<file path="config.mk">
export PLATFORM = ihp-sg13g2
export DESIGN_NAME = spi_reg_bridge
export DESIGN_NICKNAME = d
export VERILOG_FILES = /design/src/rtl/spi_pkg.sv /design/src/rtl/cs_sync.sv /design/src/rtl/spi_reg_bridge.sv
export SDC_FILE = /design/constraint.sdc
export NUM_CORES = 1
export LEC_CHECK = 0
export ABC_AREA = 1
export ABC_CLOCK_PERIOD_IN_PS = 950
export BUFFER_PORTS_ARGS = -buffer_cell sg13g2_buf_4
export CORE_UTILIZATION = 45
export DETAILED_ROUTE_END_ITERATION = 7
export PLACE_DENSITY = 0.77
export REMOVE_ABC_BUFFERS = 1
export SETUP_SLACK_MARGIN = 0.05
export SLEW_MARGIN = 20
export SYNTH_ARGS = -nofsm -noshare
export SYNTH_HDL_FRONTEND = slang
export SYNTH_SLANG_ARGS = --single-unit
export TNS_END_PERCENT = 100
</file>
<file path="constraint.sdc">
create_clock -name i_clk -period 0.95 [get_ports i_clk]
set_input_delay 0.19 -clock i_clk [delete_from_list [all_inputs] [get_ports i_clk]]
set_output_delay 0.19 -clock i_clk [all_outputs]
set_load 0.01 [all_outputs]
</file>
<file path="src/rtl/spi_pkg.sv">
// rtl/spi_pkg.sv - shared SPI frame constants and bridge FSM state encoding
package spi_pkg;
  localparam int FRAME_W       = 16;
  localparam int CMD_RW_BIT    = 15;
  localparam int CMD_BURST_BIT = 14;
  localparam logic [FRAME_W-1:0] IDLE_WORD_DEFAULT = 16'h5A00;

  typedef enum logic [1:0] {
    ST_IDLE   = 2'd0,
    ST_RD_REQ = 2'd1,
    ST_RD_CAP = 2'd2,
    ST_DATA   = 2'd3
  } state_e;
endpackage

</file>
<file path="src/rtl/cs_sync.sv">
// rtl/cs_sync.sv - two-flop chip-select synchroniser with rising-edge pulse
module cs_sync (
  input  logic i_clk,
  input  logic i_rst,
  input  logic i_cs,
  output logic o_cs_rise
);
  logic r_meta;
  logic r_sync;
  logic r_prev;

  // Reset to deasserted (high) so leaving reset never looks like a CS release.
  always_ff @(posedge i_clk) begin
    if (i_rst) begin
      r_meta <= 1'b1;
      r_sync <= 1'b1;
      r_prev <= 1'b1;
    end else begin
      r_meta <= i_cs;
      r_sync <= r_meta;
      r_prev <= r_sync;
    end
  end

  assign o_cs_rise = r_sync & ~r_prev;
endmodule

</file>
<file path="src/rtl/spi_reg_bridge.sv">
// rtl/spi_reg_bridge.sv - decodes SPI command/data frames into register strobes
// and feeds read data back to the SPI slave's MISO word.
module spi_reg_bridge
  import spi_pkg::*;
#(
  parameter int                 ADDR_W    = 6,
  parameter logic [FRAME_W-1:0] IDLE_WORD = IDLE_WORD_DEFAULT
) (
  input  logic               i_clk,
  input  logic               i_rst,
  input  logic               i_cs,
  input  logic               rec_done,
  input  logic [FRAME_W-1:0] rec_data,
  output logic [FRAME_W-1:0] tx_data,
  output logic [ADDR_W-1:0]  reg_addr,
  output logic               reg_wr_en,
  output logic [FRAME_W-1:0] reg_wdata,
  output logic               reg_rd_en,
  input  logic [FRAME_W-1:0] reg_rdata,
  output logic               busy,
  output logic [7:0]         abort_cnt
);
  state_e             r_state;
  state_e             w_state_nxt;
  logic [FRAME_W-1:0] r_tx_data;
  logic [ADDR_W-1:0]  r_addr;
  logic [FRAME_W-1:0] r_wdata;
  logic               r_wr_en;
  logic               r_rw;
  logic               r_burst;
  logic               r_seen;
  logic [7:0]         r_abort_cnt;
  logic               w_cs_rise;
  logic               w_cmd_accept;
  logic               w_data_frame;
  logic               w_abort;

  cs_sync u_cs_sync (
    .i_clk     (i_clk),
    .i_rst     (i_rst),
    .i_cs      (i_cs),
    .o_cs_rise (w_cs_rise)
  );

  assign w_cmd_accept = (r_state == ST_IDLE) && rec_done && !w_cs_rise;
  assign w_data_frame = (r_state == ST_DATA) && rec_done;
  // A frame landing mid-fetch means the master outran us; CS release before any data frame abandons the command.
  assign w_abort = (rec_done && (r_state == ST_RD_REQ || r_state == ST_RD_CAP)) ||
                   (w_cs_rise && r_state != ST_IDLE && !r_seen && !w_data_frame);

  always_ff @(posedge i_clk) begin
    if (i_rst) r_state <= ST_IDLE;
    else       r_state <= w_state_nxt;
  end

  always_comb begin
    w_state_nxt = r_state;
    unique case (r_state)
      ST_IDLE:   if (w_cmd_accept) w_state_nxt = rec_data[CMD_RW_BIT] ? ST_RD_REQ : ST_DATA;
      ST_RD_REQ: w_state_nxt = ST_RD_CAP;
      ST_RD_CAP: w_state_nxt = ST_DATA;
      ST_DATA:   if (rec_done) w_state_nxt = !r_burst ? ST_IDLE : (r_rw ? ST_RD_REQ : ST_DATA);
      default:   w_state_nxt = ST_IDLE;
    endcase
    if (w_cs_rise) w_state_nxt = ST_IDLE;
  end

  always_comb begin
    busy      = (r_state != ST_IDLE);
    reg_rd_en = (r_state == ST_RD_REQ) && !w_cs_rise;
  end

  always_ff @(posedge i_clk) begin
    if (i_rst) begin
      r_tx_data   <= IDLE_WORD;
      r_addr      <= '0;
      r_wdata     <= '0;
      r_wr_en     <= 1'b0;
      r_rw        <= 1'b0;
      r_burst     <= 1'b0;
      r_seen      <= 1'b0;
      r_abort_cnt <= '0;
    end else begin
      r_wr_en <= 1'b0;
      if (w_cmd_accept) begin
        r_addr  <= rec_data[ADDR_W-1:0];
        r_rw    <= rec_data[CMD_RW_BIT];
        r_burst <= rec_data[CMD_BURST_BIT];
        r_seen  <= 1'b0;
      end
      if (w_data_frame) begin
        r_seen <= 1'b1;
        if (!r_rw) begin
          r_wdata <= rec_data;
          r_wr_en <= 1'b1;
        end else begin
          r_tx_data <= IDLE_WORD;
          if (r_burst) r_addr <= r_addr + 1'b1;
        end
      end
      // Write bursts advance only after the strobe so the strobe sees the current address.
      if (r_wr_en && r_burst && r_state == ST_DATA) r_addr <= r_addr + 1'b1;
      if (r_state == ST_RD_CAP && !w_cs_rise) r_tx_data <= reg_rdata;
      if (w_cs_rise) r_tx_data <= IDLE_WORD;
      if (w_abort && r_abort_cnt != 8'hFF) r_abort_cnt <= r_abort_cnt + 8'd1;
    end
  end

  assign tx_data   = r_tx_data;
  assign reg_addr  = r_addr;
  assign reg_wdata = r_wdata;
  assign reg_wr_en = r_wr_en;
  assign abort_cnt = r_abort_cnt;
endmodule
</file>
==> results of run 1 <==
-- state kept, by name, indices dropped and copies added (netlist names) --
signal / flops
r_burst: 1
r_state: 2
reg_wdata: 16
r_seen: 1
u_cs_sync.r_sync: 1
tx_data: 16
u_cs_sync.r_meta: 1
u_cs_sync.r_prev: 1
reg_addr: 6
reg_wr_en: 1
r_rw: 1
abort_cnt: 8
-- cell type report --
class,instances,area share
clock buffer,9,0.01855
clock inverter,1,0.0007730
inverter,41,0.03401
multi-input combinational,180,0.2401
sequential,55,0.3837
tie,55,0.05669
timing repair buffer,141,0.2662
-- cells in the final DEF, fill, tap and decap left out, types with 7 or more instances in the layout --
master and n:
tiehi 55, inv_1 35, a21oi_1 28, nand2b_1 7, nand2_2 11, nor2_2 7, o21ai_1 26, nand2_1 16
buf_2 11, dfrbpq_1 51, a22oi_1 15, buf_1 34, nand3_1 18, nor2_1 34, buf_8 8, buf_4 95
-- power by group through the flow --
| stage | Sequential [µW] | Clock [µW] | Combinational [µW] |
|---|---|---|---|
| after global routing | 3320 | 919 | 864 |
| after detailed placement | 3350 | 0 | 706 |
| after global placement | 3350 | 0 | 693 |
| after floorplan | 3370 | 0 | 274 |
| after CTS | 3310 | 857 | 751 |
| final | 3310 | 814 | 788 |
-- logic make-up after synthesis --
logic type                count (synthesis)  synth area share
and+or+nand+nor                         100            0.1790
other                                     1          0.001563
buffers and inverters                    50           0.06644
DFF                                      55            0.5804
xor gates and xnor gates                  7           0.02189
AOI/OAI and AO/OA                        73            0.1507
-- through the flow --
step,setup WS (ns),total power (µW),TNS [ns]
2_1_floorplan,-0.2699,3649,-4.763
3_3_place_gp,-0.05580,4041,-1.179
3_5_place_dp,-0.1256,4057,-2.105
4_1_cts,-0.04509,4918,-0.3862
5_1_grt,-0.1666,5103,-3.775
6_report,-0.07096,4917,-0.5040
-- per-layer routing --
metal | vias to the layer above | track usage | share of wire
Metal4 | 0 | 0 | 0.020
Metal5 | - | 0 | 0
Metal1 | 1321 | - | -
Metal2 | 988 | 0.1873 | 0.56
Metal3 | 43 | 0.1083 | 0.42
-- what timing repair did --
action                     CTS  global route
pin swaps                   13            20
resized for setup           28            14
setup buffers                7             5
setup endpoints to repair   50            55
gates cloned                 0             0
-- worst paths after layout --
path                                 endpoint  slack, ns
hold / removal         reg_addr[2]$_SDFF_PP0_       0.11
setup reg to reg    abort_cnt[4]$_SDFFE_PP0P_      -0.07
hold reg to reg   u_cs_sync.r_sync$_SDFF_PP1_       0.27
setup / recovery    abort_cnt[4]$_SDFFE_PP0P_      -0.07
==> metrics.md, run 1 <==
| Metric | Value |
|---|---|
| CP cell instances | nand2_2 -> nor2_2 -> buf_1 -> nor3_2 -> nand2_2 -> buf_1 -> nand3_1 -> a21oi_1 |
| Wire per inst | 20.13 µm |
| Max VDD drop | 0.007966 V |
| Grt ovf | 0 |
| Clock share of power | 0.166 |
| 1st-pass router iterations | 4 |
| Ranking of synthesized cells by area | dfrbpq_1, nor2_1, a21oi_1, o21ai_1, inv_1 |
| Die area | 18650 µm² |
| P_leak | 0.2331 µW |
| Multi-input logic area | about 1700 µm² |
| Initial antenna violation count | 0 |
| GR Util All Layers | 0.07162 |
| Status | complete, but fails checks |
| Switching share of power | 0.1788 |
| Fin nets | 519 |
| Wl on Metal2 | roughly 5.5 mm |
| CP Depth | 8 |
| Fin. Hold Viols | 0 |
| Cell Pwr Density | around 700 nW/µm² |
| First-pass GRT wire length | 14.90 mm |
| Clock latency on the worst-skew pair | roughly 0.23 ns |
| Tmin final | 1.021 ns |
| Clock slew at reported path FFs | 0.05 ns |
| Post-CTS Hold Fix Bufs | 0 |
| Syn. warnings | 1 |
| Clock buffer depth | 2 |
| Worst hold path type | in2reg |
| Placed Cells incl. Taps | 461 |
| Number of max-cap violations | 0 |
| Crit path required time | 1.06 ns |
| Sequential share of the synthesized area | 0.5804 |
| R2R Path Start | r_state[0]$_SDFFE_PP0P_ |
| Initial core utilization | 0.4665 |
| Crit Path Category | reg2reg |
| Initial DRC Count | 166 |
| Fin. max-slew vios | 0 |
| Critical Path End Type | register |
| Reg area | 2702 µm² |
| Hold_ws | 0.1110 ns |
| Metal4 WL | 190 µm |
| Top cells by count, synth | dfrbpq_1, inv_1, nor2_1 |
| Total net switching power | 879.1 µW |
| WP buf/inv | 2 |
| Clock sink count | 55 |
| Hold_sp | i_rst |
| Critical path launch point type | register |
| Final Cell Area | 7042 µm² |
| Vias in the first global route | approximately 2500 |
| Worst hold path stage count | 2 |
| Post-Syn Area per Cell | ~16 µm² |
| # DRC | 0 |
| Slowest stage delay, CP | 0.20 ns |
| Routed vias/inst | 4.880 |
| Post-Synthesis Cell Area | about 4600 µm² |
| Fill cells | 483 |
| Synth Instances | 286 |
| Slew Limit Headroom | 0.9215 |
| Clock Skews | 0.005300 ns |
| Metal3 routed WL | 4.043 mm |
| Slowest CP cell | dfrbpq_2 |
| Worst Max-Slew Pin Slew | 0.1968 ns |
| Clock Tree Root | buf_4 |
| Sequential power share | 0.674 |
| Number of I/O pins | 85 |
| Critical Path Start | r_state[0]$_SDFFE_PP0P_ |
| DP HPWL | 7.742 mm |
| Max frequency | 0.9795 GHz |
| Total inserted antenna cells | 0 |
| Final worst-path cycle share | 1.075 |
| Crit Path Max Fanout | 5 |
| Arrival time at the worst endpoint | roughly 1.1 ns |
| Largest delay share family, worst path | simple AND/OR/NAND/NOR gates |
| # Taps | 0 |
| Max-fanout violation count | 0 |
| Core Footprint | approximately 10000 µm² |
| Yosys cell types | 25 |
| Largest net degree at the start of global routing | 9 |
| CTS Buf Count | 9 |
| H-tree depth | 3 |
| Die X | 136.6 µm |
| Yosys reg bits | 55 |
| Int Power | 4038 µW |
| Final setup vio count | 14 |
| Routed Antenna Nets | 0 |
| I/O Buffers | 84 |
| Top-area cell type share of the netlist area | 0.5804 |
| Logic gate share of total power | 0.160 |
| Via count | 2352 |
| R2R depth | 8 |
| Area grow syn2layout | 51.66% |
| Util after Layout | 0.7074 |
| Die Ht | between 100 and 150 µm |
| Most frequent cell after synthesis | dfrbpq_1 |
| Layout cell share with drive strength beyond 1 | 0.3174 |
| CTS tree | built |
| WL final | 9.702 mm |
| Placed inst area | 6613 µm² |
| Std cell rows | 26 |
| Post-synth top flop | dfrbpq_1 |
| Non-Filler Instances | roughly 480 |
| RSZ-0062 raised after global routing | true |
| Violated checks | setup timing |
| Setup WS post-layout | -0.07096 ns |
| Cell type with the highest aggregate area in the netlist | dfrbpq_1 |
| Placer congestion estimate | 0.4820 |
Power figures use the tool's default switching activity.
==> run 2: changes to the inputs <==
Settings changed: ABC_CLOCK_PERIOD_IN_PS 950 to 1200, PLACE_DENSITY 0.77 to 0.74.
Clock period 0.95 ns to 1.2 ns, I/O delays scaled along.
==> run 2 against run 1 <==
Against the previous run:
- the flow now finishes without violations
- critical path depth shrank 1
- register-to-register slack improved by 0.21 ns
- design area is 6.2% lower
- clock power decreased by 20%
- clock skew is 0.0017 ns lower
- die area unchanged
- combinational power down 35%
- fmax shrank 3.6%
- via count decreased by 2.3%
- global-route usage fell by 0.22 points
- largest power group unchanged
==> metrics.md, run 2 (same netlist as run 1, synthesis figures left out) <==
| Metric | Value |
|---|---|
| Clock Skews | 0.003611 ns |
| # DRC | 0 |
| Arrival time at the worst endpoint | about 1.2 ns |
| Crit path required time | roughly 1.3 ns |
| Clock buffer depth | 2 |
| Placer congestion estimate | between 0.5 and 0.6 |
| Fin nets | 497 |
| Final Cell Area | between 6000 and 7000 µm² |
| Multi-input logic area | 1644 µm² |
| Initial DRC Count | 121 |
| Clock latency on the worst-skew pair | between 0.2 and 0.25 ns |
| Fill cells | 512 |
| Clock sink count | 55 |
| Fin. Hold Viols | 0 |
| I/O Buffers | 84 |
| DP HPWL | 7.688 mm |
| Reg area | between 2000 and 3000 µm² |
| CTS Buf Count | 9 |
| Vias in the first global route | 2359 |
| Grt ovf | 0 |
| TNS Setup | 0 ns |
| CTS tree | built |
| Routed Antenna Nets | 0 |
| Fin. max-slew vios | 0 |
| P_leak | approximately 0.25 µW |
| R2R depth | 7 |
| Worst hold path stage count | 2 |
| Wire per inst | 20.43 µm |
| Wl on Metal2 | 4.998 mm |
| Clock slew at reported path FFs | 0.05 ns |
| Std cell rows | 26 |
| Die Ht | 136.6 µm |
| Non-Filler Instances | 460 |
| Total inserted antenna cells | 0 |
| Layout cell share with drive strength beyond 1 | 0.2587 |
| Crit Path Max Fanout | 6 |
| Critical path launch point type | register |
| WL final | 9.398 mm |
| Crit Path Category | reg2reg |
| Commonest non-fill, non-tap cell in the layout | buf_4 |
| Tmin final | 1.059 ns |
| # Taps | 0 |
| Final worst-path cycle share | 0.8826 |
| Final setup vio count | 0 |
| Initial antenna violation count | 0 |
| Most frequent cells in the layout | buf_4, tiehi, dfrbpq_1 |
| Max VDD drop | 0.004717 V |
| Area grow syn2layout | 42.24% |
| Metal3 routed WL | ~4.3 mm |
| Critical Path End Type | register |
| Max frequency | 0.9442 GHz |
| First-pass GRT wire length | between 10 and 15 mm |
| Initial core utilization | 0.4665 |
| 1st-pass router iterations | 4 |
| RSZ-0062 raised after global routing | true |
| Clock Tree Root | buf_4 |
| GR Util All Layers | 0.06946 |
| Via count | between 2000 and 2500 |
| Largest net degree at the start of global routing | 9 |
| Placed inst area | 6383 µm² |
| Die area | between 15000 and 20000 µm² |
| Number of I/O pins | 85 |
| Max-fanout violation count | 0 |
| Number of max-cap violations | 0 |
| Worst Max-Slew Pin Slew | 0.1682 ns |
| Die X | about 140 µm |
| H-tree depth | 3 |
| Core Footprint | 9954 µm² |
| Placed Cells incl. Taps | 441 |
| Worst hold path type | in2reg |
| Status | complete, no violations |
| Cell Pwr Density | 574.2 nW/µm² |
| Slew Limit Headroom | 0.9329 |
| Routed vias/inst | 4.998 |
| Metal4 WL | between 70 and 80 µm |
[run 2: power by group]
group	internal (µW)	total (µW)	switching (µW)
Sequential	2590	2630	43.1
Clock	279	651	371
Combinational	252	512	260
[run 2: critical path, stage by stage (launching register included)]
cell and delay, ns:
dfrbpq_2 0.21, nand2_2 0.05, nor2_2 0.06, buf_1 0.08, nor3_2 0.15, buf_1 0.18, nand3_1 0.11, a21oi_1 0.09
[run 2: worst paths after layout]
path | from | to | slack [ns]
worst max register to register | r_state[0]$_SDFFE_PP0P_ | abort_cnt[3]$_SDFFE_PP0P_ | 0.14
worst min register to register | u_cs_sync.r_meta$_SDFF_PP1_ | u_cs_sync.r_sync$_SDFF_PP1_ | 0.28
worst max-delay path | r_state[0]$_SDFFE_PP0P_ | abort_cnt[3]$_SDFFE_PP0P_ | 0.14
worst min-delay path | i_cs | u_cs_sync.r_meta$_SDFF_PP1_ | 0.16
[run 2: what timing repair did]
action / 4_1_cts / 5_1_grt
gates resized for setup: 0 / 8
setup buffers: 0 / 9
setup endpoints to repair: 0 / 28
hold buffers: 0 / 0
[run 2: final cells by class]
| type | count | area share |
|---|---|---|
| tie cells | 55 | 0.06044 |
| repair buffers | 119 | 0.2258 |
| flip-flops and latches | 55 | 0.4091 |
| clock inverters | 1 | 0.0008242 |
| clock buffers | 9 | 0.01978 |
| multi-input cells | 180 | 0.2489 |
| inverters | 41 | 0.03516 |
[run 2: metrics by stage]
step | total power, µW | util | hold WS (ns) | worst slack, ns
after global routing | 3954 | 0.6635 | 0.1423 | 0.05379
final | 3792 | 0.6635 | 0.1636 | 0.1409
after global placement | 3158 | 0.6413 | 0.2585 | 0.1222
after detailed placement | 3167 | 0.6413 | 0.2642 | 0.07160
after CTS | 3817 | 0.6549 | 0.1516 | 0.1128
after floorplan | 2888 | - | 0.2526 | -0.01994
[run 2: layer usage]
| layer | share of wire | vias to the layer above | track usage |
|---|---|---|---|
| Metal3 | 0.46 | 19 | 0.1116 |
| Metal4 | 0.0077 | 0 | 0 |
| Metal1 | - | 1277 | - |
| Metal2 | 0.53 | 1003 | 0.1731 |
| Metal5 | 0 | - | 0 |
